--- src/rtl/fetch_sequencer.sv ---
// fetch_sequencer: program-ROM fetch controller with valid/ready hand-off to decode.
// Define SEQ_STEP_EN to add single-step debug (step_mode/step inputs, PAUSE state).
module fetch_sequencer #(
    parameter int                  ADDR_W   = 8,
    parameter int                  DATA_W   = 8,
    parameter int                  PROG_LEN = 65,
    parameter logic [DATA_W-1:0]   HALT_OP  = '0
) (
    input  logic              clk,
    input  logic              rst,
    input  logic              start,
`ifdef SEQ_STEP_EN
    input  logic              step_mode,
    input  logic              step,
`endif
    output logic [ADDR_W-1:0] linenumber,
    input  logic [DATA_W-1:0] instr_in,
    output logic [DATA_W-1:0] instr_out,
    output logic              instr_valid,
    input  logic              instr_ready,
    input  logic              branch_en,
    input  logic [ADDR_W-1:0] branch_addr,
    output logic [ADDR_W-1:0] pc,
    output logic              busy,
    output logic              halted,
    output logic              err
);
    typedef enum logic [2:0] {IDLE, FETCH, HOLD, HALT, PAUSE} state_e;

    localparam logic [ADDR_W-1:0] LAST = ADDR_W'(PROG_LEN - 1);

    state_e            state_q;
    state_e            fetch_d;
    logic [ADDR_W-1:0] pc_q;
    logic [DATA_W-1:0] instr_q;
    logic              valid_q;
    logic              err_q;

`ifdef SEQ_STEP_EN
    assign fetch_d = step_mode ? PAUSE : FETCH;
`else
    assign fetch_d = FETCH;
`endif

    always_ff @(posedge clk or negedge rst) begin
        if (!rst) begin
            state_q <= IDLE;
            pc_q    <= '0;
            instr_q <= '0;
            valid_q <= 1'b0;
            err_q   <= 1'b0;
        end else begin
            case (state_q)
                IDLE, HALT: if (start) begin
                    pc_q    <= '0;
                    err_q   <= 1'b0;
                    state_q <= FETCH;
                end
                FETCH: begin
                    instr_q <= instr_in;
                    valid_q <= 1'b1;
                    state_q <= HOLD;
                end
                // valid is always set in HOLD, so ready alone marks the handshake
                HOLD: if (instr_ready) begin
                    valid_q <= 1'b0;
                    if (instr_q == HALT_OP)
                        state_q <= HALT;
                    else if (branch_en && branch_addr <= LAST) begin
                        pc_q    <= branch_addr;
                        state_q <= fetch_d;
                    end else if (branch_en) begin
                        err_q   <= 1'b1;
                        state_q <= HALT;
                    end else if (pc_q == LAST)
                        state_q <= HALT;
                    else begin
                        pc_q    <= pc_q + 1'b1;
                        state_q <= fetch_d;
                    end
                end
`ifdef SEQ_STEP_EN
                PAUSE: if (step) state_q <= FETCH;
`endif
                default: state_q <= IDLE;
            endcase
        end
    end

    assign linenumber  = pc_q;
    assign pc          = pc_q;
    assign instr_out   = instr_q;
    assign instr_valid = valid_q;
    assign err         = err_q;
    assign halted      = state_q == HALT;
    assign busy        = state_q == FETCH || state_q == HOLD || state_q == PAUSE;
endmodule

--- config.mk ---
export PLATFORM = ihp-sg13g2
export DESIGN_NAME = fetch_sequencer
export DESIGN_NICKNAME = d
export VERILOG_FILES = /design/src/rtl/fetch_sequencer.sv
export SDC_FILE = /design/constraint.sdc
export NUM_CORES = 1
export LEC_CHECK = 0
export ABC_AREA = 1
export BUFFER_PORTS_ARGS = -buffer_cell sg13g2_buf_2
export CAP_MARGIN = 20
export CORE_MARGIN = 35
export CORE_UTILIZATION = 30
export DETAILED_ROUTE_END_ITERATION = 8
export SKIP_CTS_REPAIR_TIMING = 1
export SLEW_MARGIN = 20
export SYNTH_ARGS = -nofsm -noshare
export SYNTH_HDL_FRONTEND = slang
export SYNTH_SLANG_ARGS = --single-unit
--- constraint.sdc ---
create_clock -name clk -period 1.25 [get_ports clk]
set_input_delay 0 -clock clk [delete_from_list [all_inputs] [get_ports clk]]
set_output_delay 0 -clock clk [all_outputs]
set_load 0.05 [all_outputs]
Word level (Yosys, flattened, before mapping)
Index checks and enable logic that the tools add are counted.
Cells by class
  $add $sub $neg: 1
  multipliers: 0
  divide/modulo/power cells: 0
  order comparisons: 1
  eq/ne operators: 12
  shifts and indexed selects: 0
  mux-type cells: 22
  bitwise logic cells: 0
  reduce and logical (&&, ||, !) cells: 12
Operators with widths (count)
  $mux W8: 6
  $pmux W8 S2: 1
  $reduce_and A6 Y1: 2
  $ne A2 B2 Y1 const B: 5
  $pmux W3 S3: 1
  $add A8 B1 Y8 const B: 1
  $eq A8 B7 Y1 const B: 1
  $le A8 B7 Y1 const B: 1
  $logic_not A8 Y1: 1
  $mux W2: 4
  $eq A3 B2 Y1 const B: 2
  $mux W1: 6
  $mux W3: 2
  $ne A3 B3 Y1 const B: 2
  $pmux W1 S2: 2
  $reduce_and A2 Y1: 2
  $reduce_bool A2 Y1: 2
  $eq A3 B1 Y1 const B: 1
  $eq A3 B3 Y1 const B: 1
  $logic_not A3 Y1: 1
  $logic_or A1 B1 Y1: 2
  $reduce_or A2 Y1: 1
  $logic_and A1 B1 Y1: 1
Storage, ports and cells
  flip-flop bits (word level): 21
  bits in latches: 0
  memory bits (writable): 0
  memory bits (read-only): 0
  input bits: 21
  output and inout port bits: 28
  memories kept: 0

Logic depth before layout (Yosys ltp)
Gate-level depths: netlist (run 1).
  depth after elaboration: 7
  mapped depth: 10
  depth with buffers taken out: 10

Worst setup path before layout (run 1)
No wires, ideal clock.
  path type: register to register
  from: register pc_q[0] (netlist: linenumber[0])
  to: register pc_q[7] (netlist: linenumber[7])
  data arrival time: 0.991 ns
  required time: 1.132 ns
  slack: 0.141 ns
  stages on the path, launching flop included: 7
  path buffers: 0
  path through: dfrbpq_1 -> nand3_1 -> nor3_1 -> nand4_1 -> nand2_1 -> nand3_1 -> nand2_1
On the way
  cells in the longest elaborated chain, start to end: 7
  elaborated cells between the ends (all ways): 10
  classes of those cells: add/sub: 1; eq/ne: 2; mux: 6; reduce/logical: 1
Ends and longest elaborated chain
  from (decl): line 34  | logic [ADDR_W-1:0] pc_q;
  from (signal assigned): line 70  | pc_q <= branch_addr;
  from (signal assigned): line 78  | pc_q <= pc_q + 1'b1;
  $add A8 B1 Y8: line 78
  $mux W8: line 75  | end else if (pc_q == LAST)
  $mux W8: line 72  | end else if (branch_en) begin
  $mux W8: line 69  | else if (branch_en && branch_addr <= LAST) begin
  $mux W8: line 67  | if (instr_q == HALT_OP)
  $mux W8: line 65  | HOLD: if (instr_ready) begin
  $pmux W8 S2: line 53  | case (state_q)
Several ways; a longest one is shown, not always the timed one. The select of a mux whose other input is x is not followed.
A chain may end at the register's enable or synchronous reset.

Worst setup path after layout (run 1)
  from: register state_q[1]
  to: register pc_q[0] (netlist: linenumber[0])
On the way
  cells in the longest elaborated chain, start to end: 4
  elaborated cells between the ends (all ways): 12
  classes of those cells: eq/ne: 7; mux: 1; reduce/logical: 4
Ends and longest elaborated chain
  from (decl): line 32  | state_e state_q;
  from (signal assigned): line 71  | state_q <= fetch_d;
  from (signal assigned): line 79  | state_q <= fetch_d;
  $eq A3 B2 Y1 or $logic_not A3 Y1 (tied branches): line 53
  $reduce_or A2 Y1: line 53
  $ne A2 B2 Y1 (no line) or $reduce_bool A2 Y1 (tied branches)
  $reduce_and A6 Y1 (no line)
Several ways; a longest one is shown, not always the timed one.

==> qor.yml, run 1 <==
outcome:
  run_status: "completed"
worst_hold_path:
  hold_path_depth: 2
  min_from: "instr_in[5]"
  holdPathEnd: "instr_out[5]"
  hold_class: "primary input to flip-flop"
timing:
  slew_headroom: 0.904
  maxSlewViolCount: 0
  finalCritPeriodShare: 0.908
  max_slew.worst_pin.slew_ns: 0.241
  drv_fanout: 0
  rsz0062_at_grt: "false"
  fmax_ghz: 0.881
  hold_viol_final: 0
  tns_ns: 0
  finalSetupViolCount: 0
  clock_skew_ns: 0.00508
  period_needed_ns: 1.13
worst_setup_path:
  path_buf_inv: 3
  startpoint_type: "flip-flop"
  crit_fanout: 7
  crit_chain: "inv_4, nor2_2, inv_4, nor2_1, nand2_1, nor2_1, nor2_2, buf_2, nor2_1, a21oi_2"
  reg2reg_to: "linenumber[0]"
  critPathTopFamily: "simple AND/OR/NAND/NOR gates"
  arrival_ns: 1.21
  reg2reg_depth: 10
  critPathMostFrequentCell: "nor2_1"
  reg2reg_slack_ns: 0.12
  reg2reg_from: "state_q[1]"
  cp.required_ns: 1.32
  max_stage_delay_ns: 0.22
  critPathCaptureType: "flip-flop"
  worstSetupPathType: "flip-flop to flip-flop"
  cpMaxStageDelayCell: "dfrbpq_1"
logic_synthesis:
  ys_ff_latch: 20
  syn_inst: 154
  yosysWarningCount: 1
  synth_seq_area_share: 0.459
  yosys_most_used_dff: "dfrbpq_1"
  synth_largest_area_cell: "dfrbpq_1"
  syn_area_um2: 2130
  syn_area_per_cell_um2: 13.9
  synthTopCellsByArea: "dfrbpq_1, nand2_1, mux2_1"
  ys_types: 19
  yosysTopAreaCellShare: 0.459
  syn-num-nets: 175
clock_tree:
  htree_levels: 2
  cts_buffer_depth: 2
  clock-root-buffer: "buf_4"
  cts.sinks: 20
  path_clk_slew_ns: 0.04
  cts_tree: "done"
  clk_latency_ns: 0.19
  cts_made_buffers: 5
grt:
  track_usage: 0.0300
  grt_antenna_before_repair: 0
  grt_pass1_wl_um: 7630
  grt_max_degree: 9
  grt_use_metal2: 0.0600
  grt_overflow: 0
  busiest_layer: "Metal2"
  grtUsagemetal3: 0.0596
  use_metal4: 0
  grt_pass1_vias: 1106
finish:
  final_util: 0.408
  nNetsFinal: 234
  area_growth_syn_to_layout_pct: 27.5
  n_antenna_cell: 0
  drive_gt1_frac: 0.284
floorplanning:
  io_pins: 49
  fp.coreArea_um2: 6670
  rows: 21
  dieArea_um2: 23800
  tap_cells: 0
  die_w_um: 154
  fp.dieH_um: 154
  start_util: 0.320
detailed_routing:
  first_pass_iters: 4
  drc: 0
  via_per_inst: 5.12
  ant_nets: 0
  vias: 1080
  drt_wl_total_um: 5440
  drt-initial-drc-count: 20
  drt-wirelength-per-cell_um: 25.8
pwr:
  power_frac_seq: 0.422
  switchingPower_uw: 1460
  power_frac_clock: 0.083
  design_power_total_uw: 3430
  power_switching_share: 0.427
  combPwrFrac: 0.495
  leakage_uw: 0.260
  worst_ir_drop_vdd_uv: 12300
  intPower_uw: 1970
  powerDensity_nw_per_um2: 1260
place:
  gp_congestion: 0.549
  hpwl_um: 4540
  port-buffer-count: 48
flow_run:
  drv_cap: 0
-- registers in the layout, summed over array words and instances (netlist names) --
name and count:
linenumber 8, err 1, state_q 2, instr_out 8, instr_valid 1
-- layout make-up --
class	count	area, µm²
clock buffers	5	72.6
fillers	431	3950
inverters	24	142
multi-input cells	100	924
flip-flops and latches	20	980
repair buffers	62	602
-- layout by cell type (no fill, tap or decap) --
cell	synthesis	final
buf_2	0	49
nand2_1	28	28
inv_1	22	22
dfrbpq_1	20	20
nor2_1	19	19
nand3_1	15	15
mux2_1	8	8
nand2b_1	7	7
dlygate4sd3_1	0	7
a21oi_1	6	6
buf_1	9	6
o21ai_1	5	5
buf_4	0	5
nor2_2	3	3
inv_4	2	2
nor3_1	2	2
nand4_1	2	2
xnor2_1	2	2
or2_1	1	1
a21oi_2	1	1
a21o_1	1	1
-- cell families after synthesis --
group	after synthesis	share of synthesized area
flip-flops	20	0.459
AND/OR/NAND/NOR	77	0.292
buffers and inverters	34	0.108
XOR/XNOR	2	0.0136
multiplexers	8	0.0680
AO/OA/AOI/OAI	13	0.0595
-- worst max-delay path by stage --
stage             startpoint       endpoint  slack [ns]  depth (start not counted)
2_1_floorplan  linenumber[0]  linenumber[7]        0.14                          6
3_3_place_gp      state_q[1]  linenumber[1]        0.15                         10
3_5_place_dp      state_q[1]  linenumber[0]        0.11                          9
4_1_cts           state_q[1]  linenumber[1]        0.10                         10
5_1_grt            branch_en  linenumber[2]       0.005                         11
6_report          state_q[1]  linenumber[0]        0.12                         10
-- synthesized netlist by cell type (2+ instances only) --
library cell,number
o21ai_1,5
nand2b_1,7
nand2_1,28
buf_1,9
a21oi_1,6
dfrbpq_1,20
mux2_1,8
inv_1,22
xnor2_1,2
nand4_1,2
nor3_1,2
nand3_1,15
nor2_2,3
inv_4,2
nor2_1,19
-- per-stage QoR --
step	hold slack (ns)	worst slack [ns]	cells	area, µm²
final	0.0138	0.115	211	2720
after global routing	0.0116	0.00492	211	2720
after CTS	-0.00715	0.100	202	2590
after detailed placement	0.193	0.112	197	2520
after global placement	0.192	0.153	197	2520
after floorplan	0.0970	0.141	154	2130
-- power groups by stage --
stage	sequential, µW	combinational [µW]	clock, µW
6_report	1450	1700	284
2_1_floorplan	1830	864	0
3_3_place_gp	1450	1690	0
5_1_grt	1480	1840	315
3_5_place_dp	1460	1700	0
4_1_cts	1450	1700	295
-- layer usage --
| layer | share of wire | vias to the layer above | routed length, µm |
|---|---|---|---|
| Metal2 | 0.49 | 464 | 2640 |
| Metal5 | 0 | - | 0 |
| Metal3 | 0.51 | 10 | 2770 |
| Metal4 | 0.0057 | 0 | 31 |
| Metal1 | - | 606 | - |
No activity file was read; power rests on OpenSTA's default activity.
==> inputs of run 2 (changes only) <==
- clock period: 1.25 -> 1 ns (I/O delays scaled with it)
==> qor.yml, run 2 (same netlist as run 1, synthesis figures left out) <==
timing:
  hold_viol_final: 0
  finalSetupViolCount: 9
  clock_skew_ns: 0.00482
  period_needed_ns: 1.05
  slew_headroom: 0.911
  max_slew.worst_pin.slew_ns: 0.223
  hold_slack_ns: 0.00788
  maxSlewViolCount: 0
  rsz0062_at_grt: "true"
  fin_ws_ns: -0.0464
  fmax_ghz: 0.956
  tns_ns: -0.198
  finalCritPeriodShare: 1.05
  drv_fanout: 0
place:
  pre_cts_slack_ns: -0.0920
  gp_congestion: 0.551
  hpwl_um: 4650
  port-buffer-count: 48
outcome:
  run_status: "finished with violations"
  violations: "negative setup slack"
grt:
  grt_overflow: 0
  track_usage: 0.0312
  grt_pass1_vias: 1141
  grt_max_degree: 9
  grt_pass1_wl_um: 7880
  grt_antenna_before_repair: 0
clock_tree:
  cts_made_buffers: 5
  clock-root-buffer: "buf_4"
  path_clk_slew_ns: 0.04
  clk_latency_ns: 0.19
  htree_levels: 2
  cts.sinks: 20
  cts_tree: "done"
  cts_buffer_depth: 2
worst_setup_path:
  critPathCaptureType: "flip-flop"
  startpoint_type: "flip-flop"
  cpMaxStageDelayCell: "dfrbpq_2"
  crit_fanout: 4
  arrival_ns: 1.12
  crit_chain: "inv_4, nor2_2, buf_2, nand2b_1, o21ai_1, nor2_2, buf_2, buf_4, a21oi_2"
  cp.required_ns: 1.07
  max_stage_delay_ns: 0.20
  worstSetupPathType: "flip-flop to flip-flop"
finish:
  final_common_cell: "buf_2"
  area_growth_syn_to_layout_pct: 40.5
  final_cell_mix: "buf_2, nand2_1, buf_1, inv_1"
  nNetsFinal: 256
  fillers: 418
  drive_gt1_frac: 0.343
  n_antenna_cell: 0
floorplanning:
  fp.coreArea_um2: 6670
  rows: 21
  start_util: 0.320
  tap_cells: 0
  die_w_um: 154
  dieArea_um2: 23800
  io_pins: 49
  fp.dieH_um: 154
flow_run:
  drv_cap: 0
detailed_routing:
  first_pass_iters: 4
  drt-wirelength-per-cell_um: 24.1
  drt_wl_total_um: 5700
  drt-initial-drc-count: 26
  vias: 1128
  ant_nets: 0
  drc: 0
  via_per_inst: 4.78
pwr:
  power_switching_share: 0.415
  design_power_total_uw: 4630
  worst_ir_drop_vdd_uv: 16600
  leakage_uw: 0.247
  intPower_uw: 2710
  switchingPower_uw: 1920
  combPwrFrac: 0.522
  power_frac_clock: 0.088
  power_frac_seq: 0.390
  powerDensity_nw_per_um2: 1540
worst_hold_path:
  hold_class: "primary input to flip-flop"
[run 2: cell count changes in the layout (fill, tap and decap cells not counted), moves of 2 or more]
cell / change
buf_1: +19
a21oi_2: +2
buf_2: +2
nor2_1: -4
a21oi_1: -2
dlygate4sd3_1: +2
dfrbpq_2: +10
dfrbpq_1: -10
nor2_2: +4
[run 2: final timing paths]
| check | start | cells past startpoint | slack (ns) | to |
|---|---|---|---|---|
| max | state_q[1] | 9 | -0.05 | state_q[1] |
| min | start | 3 | 0.008 | state_q[1] |
| max reg2reg | state_q[1] | 9 | -0.05 | state_q[1] |
| min reg2reg | instr_valid | 2 | 0.30 | instr_valid |
| max in group asynchronous | rst | 2 | 0.69 | instr_valid |
| min in group asynchronous | rst | 1 | 0.03 | instr_out[4] |
[run 2: worst max-delay path, delay by kind of cell (launching register included)]
family	cells	cell delay, ns
buffers and inverters	4	0.31
AO/OA/AOI/OAI	2	0.18
AND/OR/NAND/NOR	3	0.23
flip-flops	1	0.20
[run 2: power by group through the flow]
stage / logic (µW) / clock network, µW / registers (µW)
3_5_place_dp: 2320 / 0 / 1820
4_1_cts: 2320 / 431 / 1800
2_1_floorplan: 1080 / 0 / 2320
6_report: 2420 / 409 / 1800
5_1_grt: 2600 / 458 / 1840
3_3_place_gp: 2300 / 0 / 1810
[run 2: layout make-up]
type | count | area [µm²] | area share
Clock buffer | 8 | 94.3 | 0.0315
Multi-Input combinational cell | 100 | 956 | 0.319
Timing Repair Buffer | 84 | 807 | 0.269
Inverter | 24 | 142 | 0.0472
Sequential cell | 20 | 998 | 0.333
[run 2: metrics by stage]
| step | utilization | instance area [µm²] | cells |
|---|---|---|---|
| 2_1_floorplan | - | 2160 | 154 |
| 3_3_place_gp | 0.403 | 2690 | 215 |
| 3_5_place_dp | 0.403 | 2690 | 215 |
| 4_1_cts | 0.417 | 2780 | 223 |
| 5_1_grt | 0.450 | 3000 | 236 |
| 6_report | 0.450 | 3000 | 236 |
[run 2: per-layer routing]
metal / vias to the layer above / GRT usage / routed length, µm
Metal1: 658 / - / -
Metal4: 0 / 0 / 52
Metal5: - / 0 / 0
Metal2: 460 / 0.0602 / 2690
Metal3: 10 / 0.0639 / 2950
==> inputs of run 3 (changes only) <==
- BUFFER_PORTS_ARGS: -buffer_cell sg13g2_buf_2 -> default
- DONT_BUFFER_PORTS: default -> 1
- GPL_TIMING_DRIVEN: default -> 0
==> qor.yml, run 3 (same netlist as run 1, synthesis figures left out) <==
outcome:
  run_status: "finished with violations"
  violations: "max-fanout violations, negative setup slack"
floorplanning:
  start_util: 0.320
  dieArea_um2: 23800
  rows: 21
  fp.dieH_um: 154
  tap_cells: 0
  io_pins: 49
  die_w_um: 154
  fp.coreArea_um2: 6670
finish:
  final_common_cell: "nand2_1"
  final_cell_mix: "nand2_1, buf_1, inv_1, dfrbpq_2"
  area_growth_syn_to_layout_pct: 24.9
  fillers: 424
  nNetsFinal: 210
  fin_area_um2: 2670
  drive_gt1_frac: 0.232
  n_antenna_cell: 0
detailed_routing:
  via_per_inst: 5.22
  vias: 992
  drt-wirelength-per-cell_um: 28.8
  wl_metal4_um: 31
  first_pass_iters: 4
  ant_nets: 0
  wl_metal2_um: 2550
  wl_metal3_um: 2890
  drt-initial-drc-count: 30
  drt_wl_total_um: 5470
  drc: 0
grt:
  grt_overflow: 0
  grt_antenna_before_repair: 0
  track_usage: 0.0288
  grt_max_degree: 21
  grt_pass1_vias: 925
  grt_pass1_wl_um: 7080
timing:
  maxSlewViolCount: 0
  slew_headroom: 0.784
  finalCritPeriodShare: 1.11
  hold_viol_final: 0
  clock_skew_ns: 0.00559
  period_needed_ns: 1.11
  fmax_ghz: 0.898
  fin_ws_ns: -0.113
  finalSetupViolCount: 9
  drv_fanout: 1
  rsz0062_at_grt: "true"
  hold_slack_ns: 0.000190
  max_slew.worst_pin.slew_ns: 0.540
clock_tree:
  cts_made_buffers: 5
  cts.sinks: 20
  htree_levels: 2
  clock-root-buffer: "buf_4"
  cts_tree: "done"
  path_clk_slew_ns: 0.05
  cts_buffer_depth: 2
  clk_latency_ns: 0.19
worst_setup_path:
  worstSetupPathType: "flip-flop to flip-flop"
  startpoint_type: "flip-flop"
  cp.required_ns: 1.07
  arrival_ns: 1.19
  critPathCaptureType: "flip-flop"
  crit_fanout: 8
flow_run:
  drv_cap: 0
pwr:
  worst_ir_drop_vdd_uv: 16800
  leakage_uw: 0.266
  powerDensity_nw_per_um2: 1670
place:
  port-buffer-count: 0
  gp_congestion: 0.543
  hpwl_um: 4270
  placed_cell_area_um2: 2170
worst_hold_path:
  hold_class: "primary input to flip-flop"
-- run 3: critical path: stages (launching register included) --
cell and delay [ns]:
dfrbpq_2 0.28, nor2_2 0.10, nand3_1 0.09, nor2_1 0.08
nor2_1 0.05, nor2_2 0.05, nor2_2 0.06, buf_8 0.09
buf_8 0.08, nor2_1 0.06, a21oi_1 0.04
-- run 3: cell type report --
cell class	instances	area, µm²	area share
clock buffers	8	94.3	0.0354
multi-input cells	100	956	0.359
flip-flops and latches	20	1010	0.380
plain buffers	10	88.9	0.0334
repair buffers	28	361	0.135
inverters	24	152	0.0572
-- run 3: per-layer routing --
metal   global-route usage  up-vias  part of all wire
Metal5                   0        -                 0
Metal4                   0        0            0.0057
Metal3              0.0604        6              0.53
Metal2              0.0536      425              0.47
Metal1                   -      561                 -
-- run 3: worst paths after layout --
check	slack, ns	startpoint	depth (start not counted)	to
worst max-delay path	-0.11	linenumber[0]	10	linenumber[2]
worst min-delay path	0.0002	branch_addr[4]	4	linenumber[4]
worst max register to register	-0.11	linenumber[0]	10	linenumber[2]
worst min register to register	0.35	state_q[0]	2	state_q[1]
max in group asynchronous	0.20	rst	1	linenumber[0]
min in group asynchronous	0.77	rst	1	linenumber[7]
-- run 3: power by group --
part | internal [µW] | switching, µW | total (µW)
clock | 218 | 190 | 408
sequential | 1660 | 805 | 2460
combinational | 690 | 883 | 1570
-- run 3: through the flow --
step / std cells / worst slack [ns] / setup TNS (ns) / utilization / total power (µW)
after floorplan: 154 / -0.00542 / -0.0249 / - / 3400
after global placement: 154 / -0.153 / -1.20 / 0.323 / 3680
after detailed placement: 156 / -0.356 / -2.35 / 0.325 / 3720
after CTS: 164 / -0.372 / -2.62 / 0.340 / 4130
after global routing: 190 / -0.205 / -1.70 / 0.400 / 4700
final: 190 / -0.113 / -0.816 / 0.400 / 4440
